Note: the PDK is modified. The flow below ran on ASAP7 with modified .lib files, in which the cells' delays, pin capacitances and power were randomly rescaled. The results are therefore not those of the original ASAP7. The other PDK files (.lef, .gds, wire RC) are unchanged.

`config.mk`:
```
export PLATFORM = asap7
export DESIGN_NAME = spi_baud_generator
export DESIGN_NICKNAME = d
export VERILOG_FILES = /design/src/rtl/spi_pkg.sv /design/src/rtl/spi_baud_generator.sv
export SDC_FILE = /design/constraint.sdc
export NUM_CORES = 1
export LEC_CHECK = 0
export BUFFER_PORTS_ARGS = -buffer_cell BUFx2_ASAP7_75t_R
export CAP_MARGIN = 5
export CORE_ASPECT_RATIO = 0.7
export CORE_UTILIZATION = 57
export CORNER = TC
export CTS_CLUSTER_DIAMETER = 25
export DETAILED_ROUTE_END_ITERATION = 10
export MAX_ROUTING_LAYER = M5
export PLACE_DENSITY = 0.84
export REMOVE_ABC_BUFFERS = 1
export SYNTH_ARGS = -nofsm -noshare
export SYNTH_HDL_FRONTEND = slang
export SYNTH_SLANG_ARGS = --single-unit
export TC_NLDM_LIB_FILES = /design/modified/asap7sc7p5t_AO_RVT_TT_nldm_211120.lib /design/modified/asap7sc7p5t_INVBUF_RVT_TT_nldm_220122.lib /design/modified/asap7sc7p5t_OA_RVT_TT_nldm_211120.lib /design/modified/asap7sc7p5t_SIMPLE_RVT_TT_nldm_211120.lib /design/modified/asap7sc7p5t_SEQ_RVT_TT_nldm_220123.lib
```
`constraint.sdc`:
```
# times in ps, capacitances in fF
create_clock -name PCLK -period 329 [get_ports PCLK]
set_clock_uncertainty 15 [all_clocks]
set_input_delay 65.8 -clock PCLK [delete_from_list [all_inputs] [get_ports PCLK]]
set_output_delay 65.8 -clock PCLK [all_outputs]
set_load 2 [all_outputs]
```
`src/rtl/spi_pkg.sv`:
```
// Shared SPI core definitions: core mode encodings and the baud divisor width.
// Used by the baud generator, the APB slave interface and the slave-select block.
package spi_pkg;

  localparam logic [1:0] SPI_RUN  = 2'b00;
  localparam logic [1:0] SPI_WAIT = 2'b01;
  localparam logic [1:0] SPI_STOP = 2'b10;

  localparam int BAUD_DIV_W = 12;

endpackage

```
`src/rtl/spi_baud_generator.sv`:
```
// SPI serial clock divider. Emits launch/sample strobes one PCLK cycle ahead of each SCLK edge.
// SCLK is held at the CPOL idle level whenever no transfer is running.
module spi_baud_generator
  import spi_pkg::*;
(
  input  logic                  PCLK,
  input  logic                  PRESET,
  input  logic                  ss_i,
  input  logic [1:0]            spi_mode_i,
  input  logic                  spiswai_i,
  input  logic                  cpol_i,
  input  logic                  cpha_i,
  input  logic [2:0]            sppr_i,
  input  logic [2:0]            spr_i,
  output logic                  sclk_o,
  output logic                  miso_receive_sclk_o,
  output logic                  miso_receive_sclk0_o,
  output logic                  mosi_send_sclk_o,
  output logic                  mosi_send_sclk0_o,
  output logic [BAUD_DIV_W-1:0] baudratedivisor_o
);

  localparam int CNT_W = BAUD_DIV_W - 1;

  logic [CNT_W-1:0] count_q, count_d;
  logic [CNT_W-1:0] half, half_m1;
  logic             sclk_q, sclk_d;
  logic             running, edge_hit, sample_rise, rise_next;

  // (sppr+1) peaks at 8 and the shift at 8, so 2048 is the largest divisor and fits.
  assign baudratedivisor_o = BAUD_DIV_W'({1'b0, sppr_i} + 4'd1) << ({1'b0, spr_i} + 4'd1);
  assign half              = baudratedivisor_o[BAUD_DIV_W-1:1];
  assign half_m1           = half - CNT_W'(1);

  assign running = !ss_i && ((spi_mode_i == SPI_RUN) ||
                             ((spi_mode_i == SPI_WAIT) && !spiswai_i));

  // >= so that a divisor shrinking mid-phase forces an edge instead of a long wrap.
  assign edge_hit    = running && (count_q >= half_m1);
  assign sample_rise = (cpha_i == cpol_i);
  assign rise_next   = !sclk_q;

  always_comb begin
    count_d = count_q;
    sclk_d  = sclk_q;
    if (!running) begin
      count_d = '0;
      sclk_d  = cpol_i;
    end else if (edge_hit) begin
      count_d = '0;
      sclk_d  = ~sclk_q;
    end else begin
      count_d = count_q + CNT_W'(1);
    end
  end

  always_ff @(posedge PCLK) begin
    if (PRESET) begin
      count_q <= '0;
      sclk_q  <= 1'b0;
    end else begin
      count_q <= count_d;
      sclk_q  <= sclk_d;
    end
  end

  assign sclk_o               = sclk_q;
  assign miso_receive_sclk_o  = edge_hit &&  rise_next &&  sample_rise;
  assign miso_receive_sclk0_o = edge_hit && !rise_next && !sample_rise;
  assign mosi_send_sclk_o     = edge_hit && !rise_next &&  sample_rise;
  assign mosi_send_sclk0_o    = edge_hit &&  rise_next && !sample_rise;

endmodule

```
`asap7_excerpts/config.mk`:
```
# From asap7/config.mk (excerpt)
# A value set with ?= is a default, which the design's own settings replace.
export DONT_USE_CELLS          = *x1p*_ASAP7* *xp*_ASAP7*
export DONT_USE_CELLS          += SDF* ICG*
export PLACE_DENSITY ?= 0.60
export MIN_ROUTING_LAYER       ?= M2
export MIN_CLK_ROUTING_LAYER   ?= M4
export MAX_ROUTING_LAYER       ?= M7
```
`asap7_excerpts/tech.lef`:
```
# From asap7/lef/asap7_tech_1x_201209.lef (excerpt)
LAYER M2
  TYPE ROUTING ;
  DIRECTION HORIZONTAL ;
  WIDTH 0.018 ;
  PITCH 0.045 0.036 ;
END M2
LAYER M3
  TYPE ROUTING ;
  DIRECTION VERTICAL ;
  PITCH 0.036 ;
  WIDTH 0.018 ;
END M3
LAYER M4
  TYPE ROUTING ;
  DIRECTION HORIZONTAL ;
  PITCH 0.048 ;
  WIDTH 0.024 ;
END M4
LAYER M5
  TYPE ROUTING ;
  DIRECTION VERTICAL ;
  PITCH 0.048 ;
  WIDTH 0.024 ;
END M5
LAYER M6
  TYPE ROUTING ;
  DIRECTION HORIZONTAL ;
  PITCH 0.064 ;
  WIDTH 0.032 ;
END M6
LAYER M7
  TYPE ROUTING ;
  DIRECTION VERTICAL ;
  PITCH 0.064 ;
  WIDTH 0.032 ;
  TYPE ROUTING ;
  DIRECTION VERTICAL ;
END M7
# From asap7/lef/asap7sc7p5t_28_R_1x_220121a.lef (excerpt)
SITE asap7sc7p5t
  CLASS CORE ;
  SIZE 0.054 BY 0.270 ;
END asap7sc7p5t
```
`asap7_excerpts/setRC.tcl`:
```
# From asap7/setRC.tcl (excerpt)
# Resistance in kohm and capacitance in fF, per um of wire. Final timing uses extracted values instead.
set_layer_rc -layer M2 -resistance 4.62311E-02 -capacitance 1.84542E-01
set_layer_rc -layer M3 -resistance 3.63251E-02 -capacitance 1.53955E-01
set_layer_rc -layer M4 -resistance 2.03083E-02 -capacitance 1.89434E-01
set_layer_rc -layer M5 -resistance 1.93005E-02 -capacitance 1.71593E-01
set_layer_rc -layer M6 -resistance 1.18619E-02 -capacitance 1.76146E-01
set_layer_rc -layer M7 -resistance 1.25311E-02 -capacitance 1.47030E-01
set_wire_rc -signal -resistance 3.23151E-02 -capacitance 1.73323E-01
set_wire_rc -clock -resistance 5.13971E-02 -capacitance 1.44549E-01
```
`asap7_excerpts/modified/cells.lib`:
```
/* Modified .lib (not the original ASAP7 values) */
/* Excerpt of the modified library that the flow read. It holds, for a selection of cell families,
   the type with the most instances after synthesis of run 1. Some cells of the worst setup path
   after synthesis of run 1 are included. Delay tables are given for some arcs of that path, cut to
   the rows and columns near its slews and loads. Of an arc's conditions, only those that set its
   delay on the path are kept. Further tables are examples, with their first few index points only.
   All files have the units and conditions of the first. Other cells, attributes and tables are
   omitted. */
/* /design/modified/asap7sc7p5t_AO_RVT_TT_nldm_211120.lib (modified) */
library (asap7sc7p5t_AO_RVT_TT_nldm_211120) {
  delay_model : table_lookup;
  capacitive_load_unit (1,ff);
  leakage_power_unit : "1pW";
  time_unit : "1ps";
  voltage_unit : "1V";
  input_threshold_pct_fall : 50;
  input_threshold_pct_rise : 50;
  nom_voltage : 0.7;
  output_threshold_pct_fall : 50;
  output_threshold_pct_rise : 50;
  slew_lower_threshold_pct_fall : 10;
  slew_lower_threshold_pct_rise : 10;
  slew_upper_threshold_pct_fall : 90;
  slew_upper_threshold_pct_rise : 90;
  lu_table_template (delay_template_7x7_x1) {
    variable_1 : input_net_transition;
    variable_2 : total_output_net_capacitance;
  }
  power_lut_template (power_template_7x7_x1) {
    variable_1 : input_transition_time;
    variable_2 : total_output_net_capacitance;
  }
  cell (AO211x2_ASAP7_75t_R) {
    area : 0.23328;
    pin (Y) {
      direction : output;
      function : "(A1 * A2) + (B) + (C)";
      timing () {
        related_pin : "B";
        timing_sense : positive_unate;
        timing_type : combinational;
        when : "(A1 * !A2 * !C)";
        cell_fall (delay_template_7x7_x1) {
          index_1 ("5, 10, 20");
          index_2 ("2.88, 5.76");
          values ( \
            "15.4552, 18.7231", \
            "16.1935, 19.4624", \
            "17.611, 20.8835" \
          );
        }
      }
    }
    pin (A1) {
      direction : input;
      capacitance : 1.01321;
    }
    pin (A2) {
      direction : input;
      capacitance : 0.954677;
    }
    pin (B) {
      direction : input;
      capacitance : 0.91855;
    }
    pin (C) {
      direction : input;
      capacitance : 0.963053;
    }
  }
  cell (AO21x1_ASAP7_75t_R) {
    area : 0.08748;
    leakage_power () {
      value : 61.8798;
    }
    pin (Y) {
      direction : output;
      function : "(A1 * A2) + (B)";
      internal_power () {
        related_pin : "B";
        when : "(!A1 * !A2)";
        rise_power (power_template_7x7_x1) {
          index_1 ("5, 10");
          index_2 ("0.72, 1.44");
          values ( \
            "0.113201, 0.117741", \
            "0.108541, 0.112825" \
          );
        }
      }
    }
    pin (A1) {
      direction : input;
      capacitance : 0.622748;
    }
    pin (A2) {
      direction : input;
      capacitance : 0.638422;
    }
    pin (B) {
      direction : input;
      capacitance : 0.639225;
    }
  }
}
/* /design/modified/asap7sc7p5t_INVBUF_RVT_TT_nldm_220122.lib (modified) */
library (asap7sc7p5t_INVBUF_RVT_TT_nldm_211120) {
  lu_table_template (delay_template_7x7_x1) {
    variable_1 : input_net_transition;
    variable_2 : total_output_net_capacitance;
  }
  cell (BUFx2_ASAP7_75t_R) {
    area : 0.0729;
    leakage_power () {
      value : 80.4913;
    }
    pin (Y) {
      direction : output;
      function : "A";
    }
    pin (A) {
      direction : input;
      capacitance : 0.544965;
    }
  }
  cell (BUFx3_ASAP7_75t_R) {
    area : 0.08748;
    pin (Y) {
      direction : output;
      function : "A";
      timing () {
        related_pin : "A";
        timing_sense : positive_unate;
        timing_type : combinational;
        cell_fall (delay_template_7x7_x1) {
          index_1 ("5, 10, 20");
          index_2 ("2.88, 5.76, 11.52, 23.04");
          values ( \
            "14.3387, 17.1953, 22.2493, 31.8932", \
            "15.6305, 18.4859, 23.5571, 33.2071", \
            "18.4197, 21.2593, 26.2018, 35.843" \
          );
        }
      }
    }
    pin (A) {
      direction : input;
      capacitance : 0.642182;
    }
  }
  cell (INVx1_ASAP7_75t_R) {
    area : 0.04374;
    leakage_power () {
      value : 25.0678;
    }
    pin (Y) {
      direction : output;
      function : "!A";
      timing () {
        related_pin : "A";
        timing_sense : negative_unate;
        timing_type : combinational;
        cell_rise (delay_template_7x7_x1) {
          index_1 ("5, 10");
          index_2 ("0.72, 1.44, 2.88");
          values ( \
            "4.42058, 6.2984, 9.96832", \
            "5.56759, 7.43418, 11.0803" \
          );
        }
      }
    }
    pin (A) {
      direction : input;
      capacitance : 0.588932;
    }
  }
}
/* /design/modified/asap7sc7p5t_OA_RVT_TT_nldm_211120.lib (modified) */
library (asap7sc7p5t_OA_RVT_TT_nldm_211120) {
  lu_table_template (delay_template_7x7_x1) {
    variable_1 : input_net_transition;
    variable_2 : total_output_net_capacitance;
  }
  cell (OA21x2_ASAP7_75t_R) {
    area : 0.10206;
    leakage_power () {
      value : 122.697;
    }
    pin (Y) {
      direction : output;
      function : "(A1 * B) + (A2 * B)";
    }
    pin (A1) {
      direction : input;
      capacitance : 0.554684;
    }
    pin (A2) {
      direction : input;
      capacitance : 0.584891;
    }
    pin (B) {
      direction : input;
      capacitance : 0.572654;
    }
  }
  cell (OA222x2_ASAP7_75t_R) {
    area : 0.17496;
    pin (Y) {
      direction : output;
      function : "(A1 * B1 * C1) + (A1 * B1 * C2) + (A1 * B2 * C1) + (A1 * B2 * C2) + (A2 * B1 * C1) + (A2 * B1 * C2) + (A2 * B2 * C1) + (A2 * B2 * C2)";
      timing () {
        related_pin : "A2";
        timing_sense : positive_unate;
        timing_type : combinational;
        when : "(!A1 * !B1 * B2 * !C1 * C2)";
        cell_rise (delay_template_7x7_x1) {
          index_1 ("5, 10, 20, 40");
          index_2 ("1.44, 2.88");
          values ( \
            "29.5623, 33.5768", \
            "30.8102, 34.808", \
            "33.3811, 37.3886", \
            "39.1029, 43.088" \
          );
        }
      }
    }
    pin (A1) {
      direction : input;
      capacitance : 0.589071;
    }
    pin (A2) {
      direction : input;
      capacitance : 0.54543;
    }
    pin (B1) {
      direction : input;
      capacitance : 0.544597;
    }
    pin (B2) {
      direction : input;
      capacitance : 0.498912;
    }
    pin (C1) {
      direction : input;
      capacitance : 0.548482;
    }
    pin (C2) {
      direction : input;
      capacitance : 0.515187;
    }
  }
}
/* /design/modified/asap7sc7p5t_SIMPLE_RVT_TT_nldm_211120.lib (modified) */
library (asap7sc7p5t_SIMPLE_RVT_TT_nldm_211120) {
  lu_table_template (delay_template_7x7_x1) {
    variable_1 : input_net_transition;
    variable_2 : total_output_net_capacitance;
  }
  power_lut_template (power_template_7x7_x1) {
    variable_1 : input_transition_time;
    variable_2 : total_output_net_capacitance;
  }
  cell (AND2x2_ASAP7_75t_R) {
    area : 0.08748;
    pin (Y) {
      direction : output;
      function : "(A * B)";
      timing () {
        related_pin : "A";
        timing_sense : positive_unate;
        timing_type : combinational;
        cell_fall (delay_template_7x7_x1) {
          index_1 ("10, 20");
          index_2 ("1.44, 2.88");
          values ( \
            "13.904, 15.9704", \
            "16.2685, 18.2602" \
          );
        }
      }
    }
    pin (A) {
      direction : input;
      capacitance : 0.497826;
    }
    pin (B) {
      direction : input;
      capacitance : 0.542112;
    }
  }
  cell (AND3x1_ASAP7_75t_R) {
    area : 0.08748;
    leakage_power () {
      value : 56.4256;
    }
    pin (Y) {
      direction : output;
      function : "(A * B * C)";
      timing () {
        related_pin : "B";
        timing_sense : positive_unate;
        timing_type : combinational;
        cell_rise (delay_template_7x7_x1) {
          index_1 ("5, 10, 20");
          index_2 ("0.72, 1.44, 2.88, 5.76");
          values ( \
            "14.6927, 17.0919, 21.231, 28.7885", \
            "15.4241, 17.8171, 21.9468, 29.5158", \
            "16.8716, 19.2509, 23.3748, 30.9361" \
          );
        }
      }
      internal_power () {
        related_pin : "C";
        rise_power (power_template_7x7_x1) {
          index_1 ("5, 10");
          index_2 ("0.72, 1.44, 2.88");
          values ( \
            "0.0855733, 0.0893062, 0.0933183", \
            "0.0827593, 0.0863211, 0.0903573" \
          );
        }
      }
    }
    pin (A) {
      direction : input;
      capacitance : 0.607448;
    }
    pin (B) {
      direction : input;
      capacitance : 0.569605;
    }
    pin (C) {
      direction : input;
      capacitance : 0.568859;
    }
  }
  cell (NAND2x1_ASAP7_75t_R) {
    area : 0.08748;
    leakage_power () {
      value : 56.566;
    }
    pin (Y) {
      direction : output;
      function : "(!A) + (!B)";
      timing () {
        related_pin : "A";
        timing_sense : negative_unate;
        timing_type : combinational;
        cell_rise (delay_template_7x7_x1) {
          index_1 ("5, 10, 20");
          index_2 ("0.72, 1.44, 2.88");
          values ( \
            "8.09414, 10.4062, 14.9158", \
            "9.43215, 11.8201, 16.3146", \
            "12.2855, 14.6285, 19.1787" \
          );
        }
      }
    }
    pin (A) {
      direction : input;
      capacitance : 1.02979;
    }
    pin (B) {
      direction : input;
      capacitance : 1.02994;
    }
  }
  cell (NOR2x1_ASAP7_75t_R) {
    area : 0.08748;
    leakage_power () {
      value : 33.6457;
    }
    pin (Y) {
      direction : output;
      function : "(!A * !B)";
      timing () {
        related_pin : "A";
        timing_sense : negative_unate;
        timing_type : combinational;
        cell_rise (delay_template_7x7_x1) {
          index_1 ("5, 10, 20");
          index_2 ("0.72, 1.44, 2.88");
          values ( \
            "5.50771, 7.17269, 10.4527", \
            "6.40001, 8.07812, 11.3752", \
            "7.81672, 9.68403, 12.9988" \
          );
        }
      }
    }
    pin (A) {
      direction : input;
      capacitance : 1.26171;
    }
    pin (B) {
      direction : input;
      capacitance : 1.28165;
    }
  }
  cell (OR2x2_ASAP7_75t_R) {
    area : 0.08748;
    leakage_power () {
      value : 60.0744;
    }
    pin (Y) {
      direction : output;
      function : "(A) + (B)";
      timing () {
        related_pin : "A";
        timing_sense : positive_unate;
        timing_type : combinational;
        cell_rise (delay_template_7x7_x1) {
          index_1 ("5, 10");
          index_2 ("1.44, 2.88, 5.76");
          values ( \
            "16.2604, 19.2253, 24.5293", \
            "17.8108, 20.7898, 26.0962" \
          );
        }
      }
    }
    pin (A) {
      direction : input;
      capacitance : 0.587792;
    }
    pin (B) {
      direction : input;
      capacitance : 0.604086;
    }
  }
  cell (TIELOx1_ASAP7_75t_R) {
    area : 0.04374;
    leakage_power () {
      value : 1.20858;
    }
    pin (L) {
      direction : output;
      function : "0";
    }
  }
  cell (XOR2x2_ASAP7_75t_R) {
    area : 0.16038;
    leakage_power () {
      value : 138.791;
    }
    pin (Y) {
      direction : output;
      function : "(A * !B) + (!A * B)";
      timing () {
        related_pin : "A";
        timing_sense : positive_unate;
        timing_type : combinational;
        when : "!B";
        cell_rise (delay_template_7x7_x1) {
          index_1 ("5, 10, 20");
          index_2 ("1.44, 2.88");
          values ( \
            "18.3659, 21.4806", \
            "19.3276, 22.4403", \
            "21.111, 24.2091" \
          );
        }
      }
    }
    pin (A) {
      direction : input;
      capacitance : 0.911629;
    }
    pin (B) {
      direction : input;
      capacitance : 0.962311;
    }
  }
}
/* /design/modified/asap7sc7p5t_SEQ_RVT_TT_nldm_220123.lib (modified) */
library (asap7sc7p5t_SEQ_RVT_TT_nldm_220123) {
  lu_table_template (delay_template_7x7) {
    variable_1 : input_net_transition;
    variable_2 : total_output_net_capacitance;
  }
  power_lut_template (passive_power_template_7x1) {
    variable_1 : input_transition_time;
  }
  cell (DFFHQNx1_ASAP7_75t_R) {
    area : 0.2916;
    leakage_power () {
      value : 117.166;
    }
    pin (QN) {
      direction : output;
      function : "IQN";
      timing () {
        related_pin : "CLK";
        timing_sense : non_unate;
        timing_type : rising_edge;
        cell_rise (delay_template_7x7) {
          index_1 ("5, 10, 20");
          index_2 ("0.72, 1.44");
          values ( \
            "28.6002, 31.5727", \
            "29.6529, 32.6287", \
            "31.6405, 34.6171" \
          );
        }
      }
    }
    pin (CLK) {
      direction : input;
      capacitance : 0.479483;
      internal_power () {
        when : "(!D * !QN)";
        fall_power (passive_power_template_7x1) {
          index_1 ("5, 10");
          values ( \
            "0.84354, 0.838495" \
          );
        }
      }
    }
    pin (D) {
      direction : input;
      capacitance : 0.56441;
    }
    ff (IQN,IQNN) {
      clocked_on : "CLK";
      next_state : "!D";
    }
  }
}
```
The following results are with the modified .lib, not the original.
== Use of the excerpt's cells after synthesis of run 1 ==
Instances and area
  AND3x1: number 21, area 1.837 µm²
  INVx1: number 19, area 0.831 µm²
  AND2x2: number 18, area 1.575 µm²
  AO21x1: number 17, area 1.487 µm²
  DFFHQNx1: number 12, area 3.499 µm²
  NAND2x1: number 11, area 0.962 µm²
  NOR2x1: number 9, area 0.787 µm²
  OR2x2: number 9, area 0.787 µm²
  BUFx2: number 7, area 0.510 µm²
  BUFx3: number 6, area 0.525 µm²
  OA21x2: number 5, area 0.510 µm²
  AO211x2: number 4, area 0.933 µm²
  XOR2x2: number 4, area 0.642 µm²
  OA222x2: number 1, area 0.175 µm²
  TIELOx1: number 1, area 0.044 µm²
  other types (16): number 49, area 6.299 µm²
  all cells: number 193, area 21.403 µm²

== Cell delays on the worst setup path before layout of run 1 ==
OpenSTA, ideal clock, no wires.
Start of the path
  kind: input port to output port
  input arrival: 65.8 ps
Arcs
  BUFx3: pins A->Y, transitions fall->fall, input slew 0.0 ps, fanout 7, output load 4.74 fF, arc delay 14.9 ps
  BUFx3: pins A->Y, transitions fall->fall, input slew 11.6 ps, fanout 10, output load 7.59 fF, arc delay 20.5 ps
  AND2x2: pins A->Y, transitions fall->fall, input slew 16.3 ps, fanout 1, output load 0.92 fF, arc delay 14.7 ps
  AO211x2: pins B->Y, transitions fall->fall, input slew 5.4 ps, fanout 4, output load 3.73 fF, arc delay 16.5 ps
  AOI21x1: pins A1->Y, transitions fall->rise, input slew 10.4 ps, fanout 2, output load 0.98 fF, arc delay 6.9 ps
  OA222x2: pins A2->Y, transitions rise->rise, input slew 10.5 ps, fanout 1, output load 0.52 fF, arc delay 28.4 ps
  OA211x2: pins A2->Y, transitions rise->rise, input slew 10.5 ps, fanout 2, output load 2.53 fF, arc delay 27.2 ps
  OA31x2: pins A2->Y, transitions rise->rise, input slew 17.2 ps, fanout 5, output load 2.82 fF, arc delay 30.1 ps
  AND3x1: pins B->Y, transitions rise->rise, input slew 17.5 ps, fanout 1, output load 2.00 fF, arc delay 20.5 ps
At the end point
  arrival time: 245.5 ps
  data required time: 248.2 ps
  path slack: 2.7 ps

The following results are with the modified .lib, not the original.
==> out/results.tsv, run 1 <==
metric	value	unit
Tmin final	331	ps
IO Pins	31	
share of cells above drive strength 1	48.0	%
vias in the first global route	1957	
Power Density	5950	nW/µm²
Die Ht	7.13	µm
effective utilization at floorplan	60.4	%
Clock Latency Late Sink	31	ps
Synth area leaders	DFFHQNx1, AND3x1, AND2x2	
H-tree depth	1	
Least-Margin Pin Slew	51.2	ps
cells after synthesis	193	
final worst-path cycle share	101	%
flop-to-flop setup slack	65	ps
CP max stage cell	OR5x1	
M3 Wirelength	264	µm
DIE WIDTH	9.32	µm
port bufs	29	
Layout area overhead	32.5	%
vias per std cell	7.34	
routed len/inst	1.84	µm
clock slew at reported path FFs	18	ps
Area after DPL	26.8	µm²
#FFs+latches synth	12	
Final GP Congestion	0.655	
Worst setup SP type	input port	
Final setup viols	1	
M4 WL post-DR	59	µm
Worst Path Arrival	250	ps
xor/xnor share of the synthesized area	4.50	%
CP cell instances	BUFx12f -> OR5x1 -> AOI21x1 -> OA222x2 -> OA211x2 -> OA31x2 -> AND3x1 -> BUFx3	
Synth area leader	DFFHQNx1	
Synth Cell Area	21.4	µm²
CTS Hold Bufs	0	
Pre-antenna DRT Iters	4	
Peak VDD IR	2450	µV
CP Class	in2out	
post-synth top area share	16.3	%
Hold Vio Cnt, Final	0	
commonest cells after routing, fill and taps aside	BUFx3, BUFx2, AND3x1	
Die ar.	66.5	µm²
crit-path max FO	6	
synthesized-area fraction occupied by adder cells	0	%
# clock sinks	12	
antenna-violating nets left	0	
synth unique cells	31	
clk buf depth	2	
Worst Slack Setup Final	-1.85	ps
total grt overflow	0	
sequential area share after synthesis	16.3	%
max-slew violations	0	
f_max	3020	MHz
simple logic cell fraction of the synthesized area	35.3	%
CTS root buffer	BUFx2	
setup tns final	-1.85	ps
Routed WL	531	µm
Total GRT Usage	12.6	%
status	finished, violations left	
Nets	267	
Compound-Gate Fraction of Synth Area	34.9	%
maxcap violations	0	
first-pass GRT wire length	835	µm
via count	2114	
diode count	0	
Finished Cell Area	28.4	µm²
row count	18	
Critical Path Sink Type	output port	
Critical Path RT	248	ps
Core Area	35.4	µm²
Slew HR	84.0	%
RSZ-0062 raised after global routing	true	
CTS tree	done	
Crit path largest cell delay	45	ps
largest family of logic cells by synthesized area	simple AND/OR/NAND/NOR gates	
most common cell after layout, fill and taps aside	BUFx3	
largest net degree at the start of global routing	15	
leakage	14.9	nW
post-route insts no fill	288	
Hold Path Class	reg2reg	
placed cell count	281	
M2 WL	183	µm
residual DRC count	0	
yosys warns	1	
violated checks	setup timing	
CTS Buf Count	3	
mean post-synth cell area	0.111	µm²
initial DRC count	25	
dpl hpwl	423	µm
-- power breakdown --
part | internal [mW] | switching (mW)
registers | 0.0641 | 0.000527
clock network | 0.0202 | 0.0149
logic | 0.0396 | 0.0294
total | 0.124 | 0.0448
-- critical path, delay by kind of cell --
| kind | cells | cell delay (ps) |
|---|---|---|
| AND/OR/NAND/NOR | 2 | 63 |
| AO/OA/AOI/OAI | 4 | 94 |
| buffers and inverters | 2 | 25 |
-- repair_timing --
action                                  4_1_cts  5_1_grt
setup buffers                                 0        2
gates cloned                                  1        0
resized for setup                            22        6
endpoints found under the setup margin        4        4
pin swaps                                     8        8
-- cells in the mapped netlist --
master	number
OAI21x1	4
OA211x2	2
AO211x2	4
AND2x2	18
NAND3x1	2
BUFx2	7
BUFx3	6
OR3x1	6
AND5x1	2
OA222x2	1
AOI21x1	8
NOR2x1	9
XNOR2x2	2
AND2x4	1
AO32x1	5
OR2x2	9
NOR3x1	1
AO22x1	6
AND3x1	21
TIELOx1	1
AOI221x1	1
INVx1	19
NAND2x1	11
AND4x1	1
OA21x2	5
XOR2x2	4
OR5x1	1
OA31x2	2
AO21x1	17
DFFHQNx1	12
AO221x1	5
-- metrics by stage --
step | utilization, % | total power [mW] | worst slack (ps) | hold slack, ps
2_1_floorplan | - | 0.101 | 11.6 | 26.6
3_5_place_dp | 75.5 | 0.129 | -16.4 | 28.8
6_report | 80.0 | 0.169 | -1.85 | 28.6
4_1_cts | 78.7 | 0.167 | 0.481 | 29.1
3_3_place_gp | 75.5 | 0.128 | -11.6 | 27.9
5_1_grt | 80.0 | 0.172 | -3.10 | 30.3
-- registers in the layout, summed over array words and instances (netlist names) --
name / flops
sclk_o: 1
count_q: 11
-- path summary, 6_finish.rpt --
check	start	depth (start not counted)	endpoint
setup / recovery	spr_i[0]	8	miso_receive_sclk_o
hold / removal	count_q[3]	2	count_q[3]
setup reg to reg	count_q[0]	7	count_q[9]
hold reg to reg	count_q[3]	2	count_q[3]
-- layer usage --
| metal | GRT usage, % | up-vias | share of wire, % |
|---|---|---|---|
| M1 | - | 801 | - |
| M2 | 19.7 | 1103 | 34 |
| M3 | 21.3 | 171 | 50 |
| M4 | 2.84 | 39 | 11 |
| M5 | 2.73 | 0 | 4.5 |
| M6 | - | 0 | 0 |
| M7 | - | - | 0 |
-- cell type report --
class / count / area, µm²
fillers: 154 / 7.07
inverters: 19 / 0.860
flip-flops and latches: 12 / 3.50
tie cells: 2 / 0.0875
multi-input cells: 148 / 16.0
clock buffers: 4 / 0.335
repair buffers: 67 / 6.53
well taps: 36 / 1.05
-- kinds of logic after synthesis --
family                    count (synthesis)
buffers and inverters                    32
other                                     1
DFF                                      12
AOI/OAI and AO/OA                        60
and+or+nand+nor                          82
xor gates and xnor gates                  6
(Power assumes the default switching activity.)
==> run 2: changes to the inputs <==
--- a/config.mk
+++ b/config.mk
@@ -12,2 +12,3 @@
 export CORNER = TC
+export CTS_BUF_LIST = BUFx16f_ASAP7_75t_R
 export CTS_CLUSTER_DIAMETER = 25
--- a/constraint.sdc
+++ b/constraint.sdc
@@ -5,2 +5,2 @@
 set_output_delay 65.8 -clock PCLK [all_outputs]
-set_load 2 [all_outputs]
+set_load 1 [all_outputs]
The following results are with the modified .lib, not the original.
==> run 2 against run 1 <==
Compared with the run above:
- the run still ends with setup timing unresolved
- global-route usage up 1.1 points
- cell area grew 1.4%
- first-iteration DRC count up 72%
- critical endpoint is now mosi_send_sclk0_o
- largest power group is now the clock network
- highest routed layer unchanged
==> out/results.tsv, run 2 (synthesis results as in run 1) <==
metric	value	unit	change
Hold Path Class	reg2reg		
R2R Path End	count_q[9]		
Least-Margin Pin Slew	50.2	ps	-0.963 ps
dpl hpwl	420	µm	-0.76%
Area after DPL	26.7	µm²	-0.33%
largest net degree at the start of global routing	15		unchanged
max FFs per register	11		unchanged
Die Ht	7.13	µm	unchanged
CP Capture Point	mosi_send_sclk0_o		
total grt overflow	0		unchanged
Core Area	35.4	µm²	unchanged
Reg2Reg Depth	7		unchanged
CTS Hold Bufs	0		unchanged
vias per std cell	7.31		-0.43%
Die ar.	66.5	µm²	unchanged
antenna-violating nets left	0		unchanged
Final setup viols	4		+3
clk buf depth	2		unchanged
Tmin final	331	ps	+0.530 ps
CTS tree	done		
RR Startpoint	count_q[1]		
status	finished, violations left		
Biggest register	count_q		
Filler cells	147		-4.5%
register area	3.50	µm²	unchanged
vias in the first global route	2001		+2.2%
effective utilization at floorplan	60.4	%	unchanged
Total GRT Usage	13.7	%	+1.1 points
Clock Latency Late Sink	26	ps	-5 ps
Setup crit start	spr_i[2]		
dpl ws	-15.8	ps	+0.548 ps
Pre-antenna DRT Iters	3		-1
first-pass GRT wire length	905	µm	+8.4%
Worst setup SP type	input port		
flop-to-flop setup slack	65	ps	about the same
max-slew violations	0		unchanged
Final Core Density	81.2	%	+1.2 points
via count	2105		-0.43%
post-route insts no fill	288		unchanged
Worst Path Arrival	251	ps	about the same
Slew HR	84.3	%	+0.30 points
Hold Vio Cnt, Final	0		unchanged
Critical Path Sink Type	output port		
Finished Cell Area	28.8	µm²	+1.4%
routed len/inst	1.97	µm	+6.8%
Critical Path RT	248	ps	about the same
final worst-path cycle share	101	%	+0.16 points
# clock sinks	12		unchanged
Final GP Congestion	0.639		-2.5%
row count	18		unchanged
crit-path max FO	7		+1
maxcap violations	0		unchanged
residual DRC count	0		unchanged
port bufs	29		unchanged
H-tree depth	1		unchanged
Nets	267		unchanged
Layout area overhead	34.4	%	
DIE WIDTH	9.32	µm	unchanged
IO Pins	31		unchanged
placed cell count	280		-0.36%
CP Class	in2out		
worst hold slack	28.3	ps	-0.326 ps
area of the multi-input gates	16.0	µm²	about the same
violated checks	setup timing		
most common cell after layout, fill and taps aside	BUFx3		
CTS root buffer	BUFx16f		
Routed WL	567	µm	+6.8%
f_max	3020	MHz	-0.16%
CTS Buf Count	3		unchanged
leakage	15.3	nW	+3.1%
Worst Slack Setup Final	-2.38	ps	-0.530 ps
Peak VDD IR	6510	µV	+170%
setup tns final	-5.50	ps	-3.65 ps
Power Density	8320	nW/µm²	+40%
clock slew at reported path FFs	6	ps	-12 ps
share of cells above drive strength 1	48.4	%	+0.40 points
initial DRC count	43		+72%
RSZ-0062 raised after global routing	true		
commonest cells after routing, fill and taps aside	BUFx3, AND3x1, BUFx2		
total power	0.239	mW	+42%
diode count	0		unchanged
==> run 2: timing repair <==
action,4_1_cts,5_1_grt
gates cloned,0,1
setup endpoints to repair,4,4
setup buffers,3,0
resized for setup,20,5
pin swaps,10,7
==> run 2: metal layers <==
layer / vias up / wire length, µm / track usage, %
M2: 1070 / 184 / 22.1
M1: 801 / - / -
M7: - / 0 / -
M3: 194 / 282 / 22.2
M4: 40 / 73 / 3.46
M5: 0 / 27 / 3.19
M6: 0 / 0 / -
==> run 2: worst min-delay path by stage <==
stage	end	cells after the start	slack [ps]	start
final	count_q[3]	2	28	count_q[3]
after floorplan	count_q[3]	2	27	count_q[3]
after detailed placement	count_q[3]	2	28	count_q[3]
after global routing	count_q[3]	2	30	count_q[3]
after CTS	count_q[3]	2	28	count_q[3]
after global placement	count_q[3]	2	28	count_q[3]
==> run 2: cell type report <==
cell class,instances,share of cell area (%)
Multi-Input combinational cell,148,55.7
Timing Repair Buffer,67,21.7
Sequential cell,12,12.2
Tap cell,36,3.65
Clock buffer,3,3.35
Inverter,19,2.99
Tie cell,2,0.304
Clock inverter,1,0.203
==> run 2: critical path, cell delays in order <==
cell and delay [ps]:
BUFx4f 14, OR5x1 43, AOI21x1 8, OA222x2 31, OA211x2 26, OA31x2 30, AND3x1 19, BUFx3 13
==> run 2: report_power, final <==
group	switching, mW	internal [mW]	leakage [nW]
combinational	0.0286	0.0379	13.1
sequential	0.000593	0.0655	1.35
clock	0.0204	0.0862	0.931
